$ cat src/rtl/mio_bridge.sv
// mio_bridge: bridges a multi-cycle CPU controller's memory requests onto a
// fixed-latency synchronous RAM or a handshaked peripheral bus.
// Accesses with addr[31:28] >= IO_BASE_NIB go to the peripheral bus; all
// others go to RAM.
// Optional feature: define MIO_TIMEOUT_EN to abort peripheral accesses that
// see no io_ack within IO_TIMEOUT cycles.
module mio_bridge #(
  parameter int unsigned RAM_LAT     = 1,
  parameter int unsigned IO_TIMEOUT  = 255,
  parameter logic [3:0]  IO_BASE_NIB = 4'hE
) (
  input  logic        clk,
  input  logic        reset,
  input  logic        MemRead,
  input  logic        MemWrite,
  input  logic        CPU_MIO,
  input  logic [31:0] addr,
  input  logic [31:0] wdata,
  output logic        MIO_ready,
  output logic [31:0] rdata,
  output logic        ram_en,
  output logic        ram_we,
  output logic [9:0]  ram_addr,
  output logic [31:0] ram_din,
  input  logic [31:0] ram_dout,
  output logic        io_re,
  output logic        io_we,
  output logic [31:0] io_addr,
  output logic [31:0] io_wdata,
  input  logic [31:0] io_rdata,
  input  logic        io_ack,
  output logic        bus_err
);

  typedef enum logic [1:0] {
    IDLE     = 2'd0,
    RAM_WAIT = 2'd1,
    IO_WAIT  = 2'd2,
    DONE     = 2'd3
  } state_t;

  localparam logic [7:0] RamLatCnt = 8'(RAM_LAT);

  state_t     state;
  logic [7:0] cnt;
  logic       is_write;
  logic       request;
  logic       sel_io;

  assign request = CPU_MIO & (MemRead | MemWrite);
  assign sel_io  = (addr[31:28] >= IO_BASE_NIB);

`ifdef MIO_TIMEOUT_EN
  localparam logic [7:0] TimeoutLast = 8'(IO_TIMEOUT - 1);
`else
  // Timeout limit is meaningless without the watchdog.
  logic unused_timeout;
  assign unused_timeout = ^(8'(IO_TIMEOUT));
`endif

  // Access sequencer: all strobes, captured data and the completion pulse are
  // registered so the controller and the buses see glitch-free signals.
  always_ff @(posedge clk or posedge reset) begin
    if (reset) begin
      state     <= IDLE;
      cnt       <= 8'd0;
      is_write  <= 1'b0;
      MIO_ready <= 1'b0;
      rdata     <= 32'd0;
      ram_en    <= 1'b0;
      ram_we    <= 1'b0;
      ram_addr  <= 10'd0;
      ram_din   <= 32'd0;
      io_re     <= 1'b0;
      io_we     <= 1'b0;
      io_addr   <= 32'd0;
      io_wdata  <= 32'd0;
      bus_err   <= 1'b0;
    end else begin
      // Single-cycle pulses by default.
      MIO_ready <= 1'b0;
      ram_en    <= 1'b0;
      ram_we    <= 1'b0;
      unique case (state)
        IDLE: begin
          if (request) begin
            // Conflicting read+write resolves to a write and flags an error.
            is_write <= MemWrite;
            if (MemRead && MemWrite) bus_err <= 1'b1;
            if (sel_io) begin
              io_addr  <= addr;
              io_wdata <= wdata;
              io_re    <= ~MemWrite;
              io_we    <= MemWrite;
              cnt      <= 8'd0;
              state    <= IO_WAIT;
            end else begin
              ram_addr <= addr[11:2];
              ram_din  <= wdata;
              ram_en   <= 1'b1;
              ram_we   <= MemWrite;
              cnt      <= RamLatCnt;
              state    <= RAM_WAIT;
            end
          end
        end
        RAM_WAIT: begin
          if (cnt == 8'd0) begin
            if (!is_write) rdata <= ram_dout;
            MIO_ready <= 1'b1;
            state     <= DONE;
          end else begin
            cnt <= cnt - 8'd1;
          end
        end
        IO_WAIT: begin
          if (io_ack) begin
            if (!is_write) rdata <= io_rdata;
            io_re     <= 1'b0;
            io_we     <= 1'b0;
            cnt       <= 8'd0;
            MIO_ready <= 1'b1;
            state     <= DONE;
          end
`ifdef MIO_TIMEOUT_EN
          else if (cnt == TimeoutLast) begin
            if (!is_write) rdata <= 32'hFFFF_FFFF;
            io_re     <= 1'b0;
            io_we     <= 1'b0;
            bus_err   <= 1'b1;
            cnt       <= 8'd0;
            MIO_ready <= 1'b1;
            state     <= DONE;
          end else begin
            cnt <= cnt + 8'd1;
          end
`endif
        end
        DONE: begin
          // Requests are not sampled here; the controller sees MIO_ready now.
          state <= IDLE;
        end
        default: state <= IDLE;
      endcase
    end
  end

endmodule

$ cat config.mk
export PLATFORM = asap7
export DESIGN_NAME = mio_bridge
export DESIGN_NICKNAME = d
export VERILOG_FILES = /design/src/rtl/mio_bridge.sv
export SDC_FILE = /design/constraint.sdc
export NUM_CORES = 1
export LEC_CHECK = 0
export ABC_CLOCK_PERIOD_IN_PS = 960
export BUFFER_PORTS_ARGS = -buffer_cell BUFx2_ASAP7_75t_R
export CAP_MARGIN = 20
export CORE_MARGIN = 1
export CORE_UTILIZATION = 30
export CORNER = WC
export CTS_CLUSTER_SIZE = 30
export DETAILED_ROUTE_END_ITERATION = 12
export PLACE_DENSITY = 0.64
export SKIP_LAST_GASP = 1
export SYNTH_ARGS = -nofsm -noshare
export SYNTH_HDL_FRONTEND = slang
export SYNTH_SLANG_ARGS = --single-unit
export TNS_END_PERCENT = 30
$ cat constraint.sdc
# times in ps, capacitances in fF
create_clock -name clk -period 960 [get_ports clk]
set_clock_uncertainty 15 [all_clocks]
set_input_delay 288 -clock clk [delete_from_list [all_inputs] [get_ports clk]]
set_output_delay 288 -clock clk [all_outputs]
set_load 1 [all_outputs]
# Word-level counts from Yosys, hierarchy flattened

Index checks and enable logic that the tools add are counted.

$add $sub $neg: 1
Multiply operators: 0
Divide/modulo/power cells: 0
Magnitude comparators: 1
Equality and inequality tests: 10
Shift-type cells: 0
Muxes and demuxes: 31
Bitwise operators: 4
Reduce and logical (&&, ||, !) cells: 14

Operators by type and width:

| cell                | count |
|---|---|
| $mux 32             | 4 |
| $pmux 32 s2         | 1 |
| $mux 8              | 3 |
| $pmux 8 s3          | 1 |
| $mux 1              | 14 |
| $ne 2x2->1 const B  | 7 |
| $reduce_and 3->1    | 4 |
| $logic_not 8->1     | 1 |
| $mux 2              | 4 |
| $pmux 2 s4          | 1 |
| $reduce_and 4->1    | 2 |
| $sub 8x1->8 const B | 1 |
| $pmux 1 s2          | 3 |
| $reduce_and 5->1    | 1 |
| $eq 2x2->1 const B  | 2 |
| $ge 4x4->1 const B  | 1 |
| $reduce_bool 2->1   | 2 |
| $reduce_bool 3->1   | 1 |
| $eq 2x1->1 const B  | 1 |
| $logic_not 2->1     | 1 |
| $not 1->1           | 2 |
| $reduce_and 2->1    | 1 |
| $and 1x1->1         | 1 |
| $logic_and 1x1->1   | 1 |
| $or 1x1->1          | 1 |

Register bits: 155
Latch bits: 0
Memory bits (writable): 0
Bits in read-only memories: 0
Input bits: 134
Output and inout bits: 144
Word-level logic and storage cells: 75
Memories kept: 0

# Longest topological paths before layout

Gate-level depths: netlist of run 1.

Depth in word-level cells: 4
Mapped depth: 7
Mapped depth without buffers: 4

# Least setup slack after synthesis of run 1

OpenSTA, ideal clock, no wires.

Path kind: input to register
From: input port MemWrite
To: register io_addr[0]
Library setup time: 34.0 ps
Data arrival time: 509.7 ps
Required time: 911.0 ps
Setup slack: 401.3 ps
Cell stages on the path: 6
Path buffers: 3
Cells stage by stage: OAI21x1 > OR3x1 > BUFx3 > BUFx3 > BUFx3 > OA21x2

Longest elaborated chain between the ends: 3

Ends and longest elaborated chain:

| element                           | RTL line | RTL |
|---|---|---|
| from (decl)                       | 15       | `input logic MemWrite,` |
| $or 1x1->1                        | 50       | `assign request = CPU_MIO & (MemRead \| MemWrite);` |
| $and 1x1->1                       | 50       |  |
| $reduce_and 3->1 (no source line) | -        |  |
| to (signal assigned)              | 91       | `io_addr <= addr;` |
| to (decl)                         | 28       | `output logic [31:0] io_addr,` |

Every way passes these cells.
A chain may end at the register's enable or synchronous reset.

# Final worst setup path of run 1

From: register state[1]
To: register rdata[15]

Longest elaborated chain between the ends: 3
Elaborated cells on any way between the ends: 9
Classes of those cells: 6 x eq/ne; 1 x mux; 2 x reduce/logical

Ends and longest elaborated chain:

| element                                                          | RTL line | RTL |
|---|---|---|
| from (decl)                                                      | 44       | `state_t state;` |
| from (signal assigned)                                           | 65       | `state <= IDLE;` |
| from (signal assigned)                                           | 96       | `state <= IO_WAIT;` |
| from (signal assigned)                                           | 103      | `state <= RAM_WAIT;` |
| $eq 2x1->1 or $eq 2x2->1 (tied branches)                         | 84       | `unique case (state)` |
| $ne 2x2->1 (no source line) or $reduce_bool 2->1 (tied branches) | -        |  |
| $reduce_and 5->1 (no source line)                                | -        |  |
| to (signal assigned)                                             | 109      | `if (!is_write) rdata <= ram_dout;` |
| to (signal assigned)                                             | 118      | `if (!is_write) rdata <= io_rdata;` |
| to (decl)                                                        | 20       | `output logic [31:0] rdata,` |

Several ways; a longest one is shown, not always the timed one.

==> flow_summary.json, run 1 <==
{
  "r2r_cells": 5,
  "timing.rr.end": "rdata[15]",
  "maxCapViolations": 0,
  "cts_resized": 0,
  "p_total_mw": 0.755,
  "netlist_instances": 795,
  "ys.warnings.count": 1,
  "port_buffers": 277,
  "cts-root-buf": "BUFx4",
  "antenna_cells": 0,
  "num_rows": 72,
  "drt_iter0_drc": 146,
  "cts_buffer_depth": 2,
  "drt_first_pass_iters": 2,
  "syn_area_um2": 116,
  "grt_usage": 0.0718,
  "r2r-start": "state[1]",
  "fmax_ghz": 1.52,
  "cts_sinks": 155,
  "finalSetupTns_ps": 0,
  "pre_cts_slack_ps": 229,
  "min_path_type": "reg -> reg",
  "finalCritPeriodShare": 0.683,
  "setup_viol": 0,
  "syn_avg_cell_area_um2": 0.146,
  "hold_path.startpoint": "rdata[1]",
  "p_leak_nw": 1400,
  "drc": 0,
  "grt_start_max_net_pins": 82,
  "worstHoldEndpoint": "rdata[1]",
  "yosys-top-cells-count": "INVx1 (184), DFFASRHQNx1 (155), OA21x2 (110)",
  "num_vias": 8430,
  "grt_remaining_overflow": 0,
  "ctsHtreeMaxLevel": 4,
  "via_per_inst": 6.20,
  "wl_m2_um": 1080,
  "wl_m3_um": 1180,
  "synth.largest_area_cell": "DFFASRHQNx1",
  "slew_headroom": 0.152,
  "core_um2": 381,
  "ys_ff_latch": 155,
  "gp_routability_congestion": 0.570,
  "start_util": 0.304,
  "hold_violations": 0,
  "syn2layout_area_growth_pct": 28.6,
  "tightest_slew_ps": 271,
  "ys_top_cells_by_area": "DFFASRHQNx1 (51%), OA21x2 (9.7%), INVx1 (6.9%), AOI21x1 (6.6%), OA221x2 (6.4%)",
  "hold_buffers": 0,
  "ff2ff_setup_slack_ps": 304,
  "cts_made_buffers": 17,
  "drive_gt1_frac": 0.426,
  "crit_fanout": 44,
  "fin_crit_ps": 656,
  "rsz0062_at_grt": "no",
  "path_clk_slew_ps": 25,
  "insertion_delay_ps": 126,
  "final_nets": 1337,
  "synth_top_area_share": 0.507,
  "fp.dieArea_um2": 469,
  "worstHoldPathCells": 1,
  "postCtsSetupRepairBufs": 0,
  "grt_pass1_wl_um": 4230,
  "ios": 278,
  "ys_seq_area_frac": 0.507,
  "synth.most_common_cell": "INVx1",
  "ys_types": 29,
  "crit_path_end_kind": "flip-flop",
  "wl_m4_um": 401,
  "required_ps": 1030,
  "synthFlopType": "DFFASRHQNx1",
  "vdd_drop_max_uv": 1610,
  "cts_tree": "built",
  "status": "completed",
  "wl_per_cell_um": 2.03,
  "arrival_ps": 726,
  "worst-setup-path-type": "reg -> reg",
  "die_w_um": 21.7,
  "drt_wl_total_um": 2750,
  "dp_hpwl_um": 2040,
  "postRouteAntennaNets": 0,
  "async_reset_ff_frac": 1.00,
  "die_height_um": 21.7,
  "grt_pass1_vias": 7997,
  "start_kind": "flip-flop",
  "slew_viol_final": 0,
  "setup_slack_ps": 304,
  "pwr_density_cell_nw_per_um2": 5070
}
-- layout by cell type, fill, tap and decap left out, drive strengths merged --
cell type,netlist,routed
BUF,53,308
INV,185,194
DFFASRHQN,155,155
TIEHI,1,155
OA21,110,110
NAND2,71,71
AOI21,66,66
OR2,44,44
AND3,39,39
OA221,32,32
OR3,6,6
OAI22,6,6
AND2,5,5
OAI21,4,4
AO21,3,3
AOI211,3,3
NOR2,2,2
OR4,2,2
CKINVDC,0,2
AND4,2,2
AND5,1,1
NAND3,1,1
OA22,1,1
AO32,1,1
XOR2,1,1
XNOR2,1,1
-- cells by family after synthesis --
group / Yosys count / synth area share
compound gates: 226 / 0.248
xor+xnor: 2 / 0.00277
buf+inv: 238 / 0.108
flops: 155 / 0.507
other cells: 1 / 0.000377
simple gates: 173 / 0.134
-- worst max-delay path, cell delays in order, from the launching register on --
cell and delay [ps]:
DFFASRHQNx1 137, INVx3 115, AND2x2 140, OAI21x1 34, BUFx2 116, AOI21x1 38
-- sequential cells by signal (all words and copies together) (netlist names), 2 cells and up --
name and cells:
ram_din 32, state 2, io_wdata 32, rdata 32
io_addr 32, ram_addr 10, cnt 8
-- report_power, final --
part / leakage [nW] / switching [mW] / internal, mW
combinational: 879 / 0.164 / 0.166
sequential: 422 / 0.0419 / 0.251
clock: 95.8 / 0.0611 / 0.0701
total: 1400 / 0.267 / 0.487
-- metal layers --
| layer | vias up | track usage | share of wire |
|---|---|---|---|
| M1 | 3176 | - | - |
| M2 | 4565 | 0.169 | 0.39 |
| M3 | 567 | 0.126 | 0.43 |
| M4 | 122 | 0.0402 | 0.15 |
| M5 | 0 | 0.0207 | 0.032 |
| M6 | 0 | 0 | 0 |
| M7 | - | 0 | 0 |
-- how the worst max path moves through the flow --
stage               startpoint      endpoint  slack (ps)  depth (start not counted)
finish                state[1]     rdata[15]         304                          5
detailed placement    MemWrite  io_wdata[12]         229                          5
CTS                   state[1]      rdata[7]         301                          5
global route          state[1]     rdata[13]         278                          5
global placement      MemWrite  io_wdata[12]         234                          5
floorplan                reset     MIO_ready         300                          1
-- final cells by class --
class                           count  area [µm²]
Clock buffer                       20        3.85
Clock inverter                     11        1.44
Fill cell                        1928         232
Inverter                          185        8.21
Multi-Input combinational cell    401        44.6
Sequential cell                   155        58.8
Tap cell                          144        4.20
Tie cell                          155        6.78
Timing Repair Buffer              288        21.2
-- stage by stage --
step,instances,utilization,hold slack [ps],cell area (µm²)
CTS,1359,0.391,66.7,149
global route,1359,0.391,68.6,149
finish,1359,0.391,67.9,149
global placement,1328,0.377,67.0,144
floorplan,949,-,61.5,123
detailed placement,1328,0.377,64.8,144
Power figures use the tool's default switching activity.
==> run 2, diff against run 1 <==
--- a/config.mk
+++ b/config.mk
@@ -5,7 +5,7 @@
 export SDC_FILE = /design/constraint.sdc
 export NUM_CORES = 1
 export LEC_CHECK = 0
-export ABC_CLOCK_PERIOD_IN_PS = 960
+export ABC_CLOCK_PERIOD_IN_PS = 650
 export BUFFER_PORTS_ARGS = -buffer_cell BUFx2_ASAP7_75t_R
 export CAP_MARGIN = 20
 export CORE_MARGIN = 1
@@ -13,7 +13,7 @@
 export CORNER = WC
 export CTS_CLUSTER_SIZE = 30
 export DETAILED_ROUTE_END_ITERATION = 12
-export PLACE_DENSITY = 0.64
+export PLACE_DENSITY = 0.63
 export SKIP_LAST_GASP = 1
 export SYNTH_ARGS = -nofsm -noshare
 export SYNTH_HDL_FRONTEND = slang
==> constraint.sdc (replaced) <==
# times in ps, capacitances in fF
create_clock -name clk -period 650 [get_ports clk]
set_clock_uncertainty 15 [all_clocks]
set_input_delay 195 -clock clk [delete_from_list [all_inputs] [get_ports clk]]
set_output_delay 195 -clock clk [all_outputs]
set_load 1 [all_outputs]
==> run 2 against run 1 <==
Compared with the run above:
- non-clock buffer count up 8
- global-route usage about the same
- combinational power up 49%
- sequential share of layout area down 0.47 points
- first-iteration DRC count down 34%
- die area unchanged
- worst setup slack worse by 190 ps
- maximum frequency up 21%
- register-to-register slack worse by 190 ps
- via count up 1.6%
- power up 49%
- largest cell class unchanged
- largest power group unchanged
==> flow_summary.json, run 2 (synthesis gave the netlist of run 1 again) <==
{
  "required_ps": 722,
  "slew_viol_final": 0,
  "grt_remaining_overflow": 0,
  "cts_buffer_depth": 2,
  "ff2ff_setup_slack_ps": 110,
  "port_buffers": 277,
  "hold_violations": 0,
  "drt_wl_total_um": 2750,
  "via_per_inst": 6.26,
  "antenna_cells": 0,
  "internal_power_mw": 0.726,
  "combPwrFrac": 0.436,
  "grt_pass1_vias": 8033,
  "syn2layout_area_growth_pct": 30.1,
  "maxCapViolations": 0,
  "slew_headroom": 0.0870,
  "worst-setup-path-type": "reg -> reg",
  "cts_made_buffers": 17,
  "status": "completed",
  "final_cell_mix": "BUFx2 (282), INVx1 (182), DFFASRHQNx1 (155), TIEHIx1 (155), OA21x2 (110)",
  "hold_buffers": 0,
  "gp_routability_congestion": 0.561,
  "worstHoldPathCells": 1,
  "drt_iter0_drc": 97,
  "finalSetupTns_ps": 0,
  "fill_cells": 1904,
  "pwr_density_cell_nw_per_um2": 7480,
  "finalCritPeriodShare": 0.831,
  "vdd_drop_max_uv": 2260,
  "start_util": 0.304,
  "fp.dieArea_um2": 469,
  "r2r_cells": 5,
  "r2r-start": "cnt[0]",
  "postRouteAntennaNets": 0,
  "setup_viol": 0,
  "fin_crit_ps": 540,
  "crit_fanout": 32,
  "min_path_type": "reg -> reg",
  "die_w_um": 21.7,
  "cp-startpoint": "cnt[0]",
  "drc": 0,
  "switching_share": 0.355,
  "grt_start_max_net_pins": 74,
  "cts-root-buf": "BUFx4",
  "cts_tree": "built",
  "core_um2": 381,
  "final_common_cell": "BUFx2",
  "timing.rr.end": "rdata[13]",
  "dp_cells": 1336,
  "cts_resized": 0,
  "final_nets": 1345,
  "fmax_ghz": 1.85,
  "seq_power_share": 0.385,
  "insertion_delay_ps": 126,
  "dp_hpwl_um": 2070,
  "p_switching_mw": 0.401,
  "drt_first_pass_iters": 3,
  "hold_path.startpoint": "cnt[7]",
  "worstHoldEndpoint": "cnt[7]",
  "stdcell_count": 1368,
  "rsz0062_at_grt": "no",
  "start_kind": "flip-flop",
  "tightest_slew_ps": 292,
  "ctsHtreeMaxLevel": 4,
  "p_leak_nw": 1440,
  "grt_usage": 0.0715,
  "num_vias": 8567,
  "drive_gt1_frac": 0.431,
  "cts_sinks": 155,
  "postCtsSetupRepairBufs": 0,
  "num_rows": 72,
  "die_height_um": 21.7,
  "crit_path_end_kind": "flip-flop",
  "grt_pass1_wl_um": 4240,
  "wl_per_cell_um": 2.01,
  "ios": 278,
  "arrival_ps": 612,
  "path_clk_slew_ps": 25,
  "clkPwrFrac": 0.179
}
[run 2: cell types whose count changed in the layout (fill, tap and decap cells not counted), sizes merged]
cell	delta
INV	-1
BUF	+8
CKINVDC	+2
[run 2: per-stage QoR]
| stage | hold slack (ps) | power, mW | setup slack, ps | util | cell area, µm² |
|---|---|---|---|---|---|
| final | 63.9 | 1.13 | 110 | 0.396 | 151 |
| after global routing | 68.0 | 1.18 | 85.4 | 0.396 | 151 |
| after CTS | 65.0 | 1.14 | 118 | 0.396 | 151 |
| after detailed placement | 65.2 | 0.934 | 73.5 | 0.380 | 145 |
| after global placement | 65.2 | 0.931 | 77.1 | 0.380 | 145 |
| after floorplan | 61.5 | 0.787 | 83.2 | - | 123 |
[run 2: layout make-up]
class	count	area [µm²]	share of cell area
Clock buffer	20	3.92	0.0260
Clock inverter	12	2.10	0.0139
Inverter	185	8.21	0.0544
Multi-Input combinational cell	401	44.6	0.296
Sequential cell	155	58.8	0.390
Tap cell	144	4.20	0.0278
Tie cell	155	6.78	0.0449
Timing Repair Buffer	296	22.3	0.148
[run 2: worst max-delay path by stage]
stage,to
final,rdata[13]
after global routing,rdata[19]
after CTS,rdata[12]
after detailed placement,io_addr[15]
after global placement,io_addr[15]
after floorplan,MIO_ready
[run 2: routing by layer]
| metal | vias up | track usage | wire length [µm] |
|---|---|---|---|
| M1 | 3193 | - | - |
| M2 | 4710 | 0.172 | 1140 |
| M3 | 544 | 0.126 | 1170 |
| M4 | 120 | 0.0344 | 337 |
| M5 | 0 | 0.0218 | 104 |
| M6 | 0 | 0 | 0 |
| M7 | - | 0 | 0 |
[run 2: worst max-delay path, cell delays in order (launching register included)]
cell and delay (ps):
DFFASRHQNx1 119, AND5x2 79, AND4x2 117, OAI21x1 27
BUFx3 81, AOI21x1 36
[run 2: power groups by stage]
stage,Clock [mW],Sequential [mW],Combinational (mW)
final,0.202,0.434,0.492
after global routing,0.214,0.440,0.522
after CTS,0.206,0.434,0.497
after detailed placement,0,0.438,0.497
after global placement,0,0.438,0.493
after floorplan,0,0.426,0.362
==> run 3, diff against run 2 <==
--- a/config.mk
+++ b/config.mk
@@ -5,7 +5,7 @@
 export SDC_FILE = /design/constraint.sdc
 export NUM_CORES = 1
 export LEC_CHECK = 0
-export ABC_CLOCK_PERIOD_IN_PS = 650
+export ABC_CLOCK_PERIOD_IN_PS = 545
 export BUFFER_PORTS_ARGS = -buffer_cell BUFx2_ASAP7_75t_R
 export CAP_MARGIN = 20
 export CORE_MARGIN = 1
==> constraint.sdc (replaced) <==
# times in ps, capacitances in fF
create_clock -name clk -period 545 [get_ports clk]
set_clock_uncertainty 15 [all_clocks]
set_input_delay 163.5 -clock clk [delete_from_list [all_inputs] [get_ports clk]]
set_output_delay 163.5 -clock clk [all_outputs]
set_load 1 [all_outputs]
==> run 3 against run 2 <==
Compared with the run above:
- register-to-register slack worse by 32 ps
- non-clock buffer count rose by 11
- flip-flop and latch count is the same
- via count decreased by 0.78%
- highest routed layer unchanged
- core utilization is essentially flat
- sequential share of layout area is essentially flat
- largest power group unchanged
- combinational power rose by 20%
- die area stayed put
- wire length rose by 0.58%
- final area about the same
- first-iteration DRC count up 8.2%
==> flow_summary.json, run 3 (synthesis gave the netlist of run 1 again) <==
{
  "drt_first_pass_iters": 4,
  "port_buffers": 277,
  "final_cell_mix": "BUFx2 (288), INVx1 (182), DFFASRHQNx1 (155), TIEHIx1 (155), OA21x2 (110)",
  "regArea_um2": 58.8,
  "maxCapViolations": 0,
  "dp_hpwl_um": 2080,
  "switching_share": 0.354,
  "crit_fanout": 3,
  "wl_m2_um": 1030,
  "ctsHtreeMaxLevel": 4,
  "slew_viol_final": 0,
  "drt_iter0_drc": 105,
  "internal_power_mw": 0.862,
  "status": "completed",
  "grt_start_max_net_pins": 61,
  "start_util": 0.304,
  "die_w_um": 21.7,
  "fmax_ghz": 2.12,
  "num_vias": 8500,
  "min_path_type": "in -> reg",
  "num_rows": 72,
  "postCtsSetupRepairBufs": 0,
  "grt_usage": 0.0723,
  "clkPwrFrac": 0.173,
  "crit_path_end_kind": "output pin",
  "antenna_cells": 0,
  "seq_power_share": 0.385,
  "via_per_inst": 6.17,
  "core_um2": 381,
  "grt_remaining_overflow": 0,
  "pwr_density_cell_nw_per_um2": 8860,
  "cts_buffer_depth": 2,
  "cts_made_buffers": 17,
  "p_switching_mw": 0.473,
  "fp.dieArea_um2": 469,
  "hold_violations": 0,
  "p_leak_nw": 1450,
  "cts_tree": "built",
  "final_nets": 1356,
  "setup_viol": 0,
  "grt_pass1_wl_um": 4240,
  "drc": 0,
  "gp_routability_congestion": 0.556,
  "rsz0062_at_grt": "no",
  "path_clk_slew_ps": 25,
  "vdd_drop_max_uv": 2390,
  "required_ps": 367,
  "dpl_cell_area_um2": 146,
  "multi_input_area_um2": 44.6,
  "postRouteAntennaNets": 0,
  "wl_m3_um": 1220,
  "finalSetupTns_ps": 0,
  "insertion_delay_ps": 128,
  "fill_cells": 1934,
  "ios": 278,
  "final_area_um2": 151,
  "final_common_cell": "BUFx2",
  "drt_wl_total_um": 2770,
  "start_kind": "flip-flop",
  "combPwrFrac": 0.442,
  "die_height_um": 21.7,
  "tightest_slew_ps": 225,
  "finalCritPeriodShare": 0.864,
  "wl_m4_um": 405,
  "cts_sinks": 155,
  "syn2layout_area_growth_pct": 30.1,
  "drive_gt1_frac": 0.435,
  "worst-setup-path-type": "reg -> out",
  "cts_resized": 0,
  "arrival_ps": 293,
  "hold_buffers": 0,
  "final_util": 0.396,
  "dp_cells": 1347,
  "fin_crit_ps": 471,
  "grt_pass1_vias": 8107,
  "slew_headroom": 0.296,
  "wl_per_cell_um": 2.01,
  "cts-root-buf": "BUFx4",
  "highest_layer": "M5",
  "stdcell_count": 1378
}
-- run 3: cell count changes in the layout (fill, tap and decap cells not counted), sizes merged --
cell     previous run  this run
INV               193       195
CKINVDC             4         1
BUF               316       327
-- run 3: routing by layer --
| layer | track usage | vias to the layer above |
|---|---|---|
| M1 | - | 3214 |
| M2 | 0.160 | 4591 |
| M3 | 0.130 | 559 |
| M4 | 0.0443 | 136 |
| M5 | 0.0240 | 0 |
| M6 | 0 | 0 |
| M7 | 0 | - |
-- run 3: layout make-up --
type	instances	share of cell area
Clock inverter	11	0.00841
Tap cell	144	0.0279
Tie cell	155	0.0450
Clock buffer	20	0.0253
Sequential cell	155	0.390
Timing Repair Buffer	307	0.153
Inverter	185	0.0544
Multi-Input combinational cell	401	0.296
-- run 3: power by group through the flow --
stage	clock network (mW)	registers, mW	logic (mW)
after detailed placement	0	0.519	0.597
after global routing	0.247	0.521	0.626
after floorplan	0	0.508	0.431
after CTS	0.237	0.515	0.599
after global placement	0	0.520	0.592
final	0.232	0.514	0.591
-- run 3: worst max-delay path: stages, from the launching register on --
cell and delay [ps]:
DFFASRHQNx1 106, INVx1 24, BUFx2 34
-- run 3: through the flow --
step / total power, mW / setup WS [ps] / hold WS, ps
final: 1.34 / 73.9 / 52.1
after global routing: 1.39 / 53.6 / 37.4
after CTS: 1.35 / 68.0 / 44.4
after detailed placement: 1.12 / 49.6 / 65.4
after global placement: 1.11 / 53.0 / 66.4
after floorplan: 0.939 / 9.67 / 61.5
-- run 3: final timing paths --
path,startpoint,end,slack (ps),cells after the start
setup / recovery,io_we,io_we,74,2
setup reg to reg,cnt[3],cnt[6],78,5
hold / removal,addr[24],io_addr[24],52,2
max in group asynchronous,reset,ram_din[30],304,3
hold reg to reg,cnt[7],cnt[7],67,1
min in group asynchronous,reset,io_wdata[16],52,2
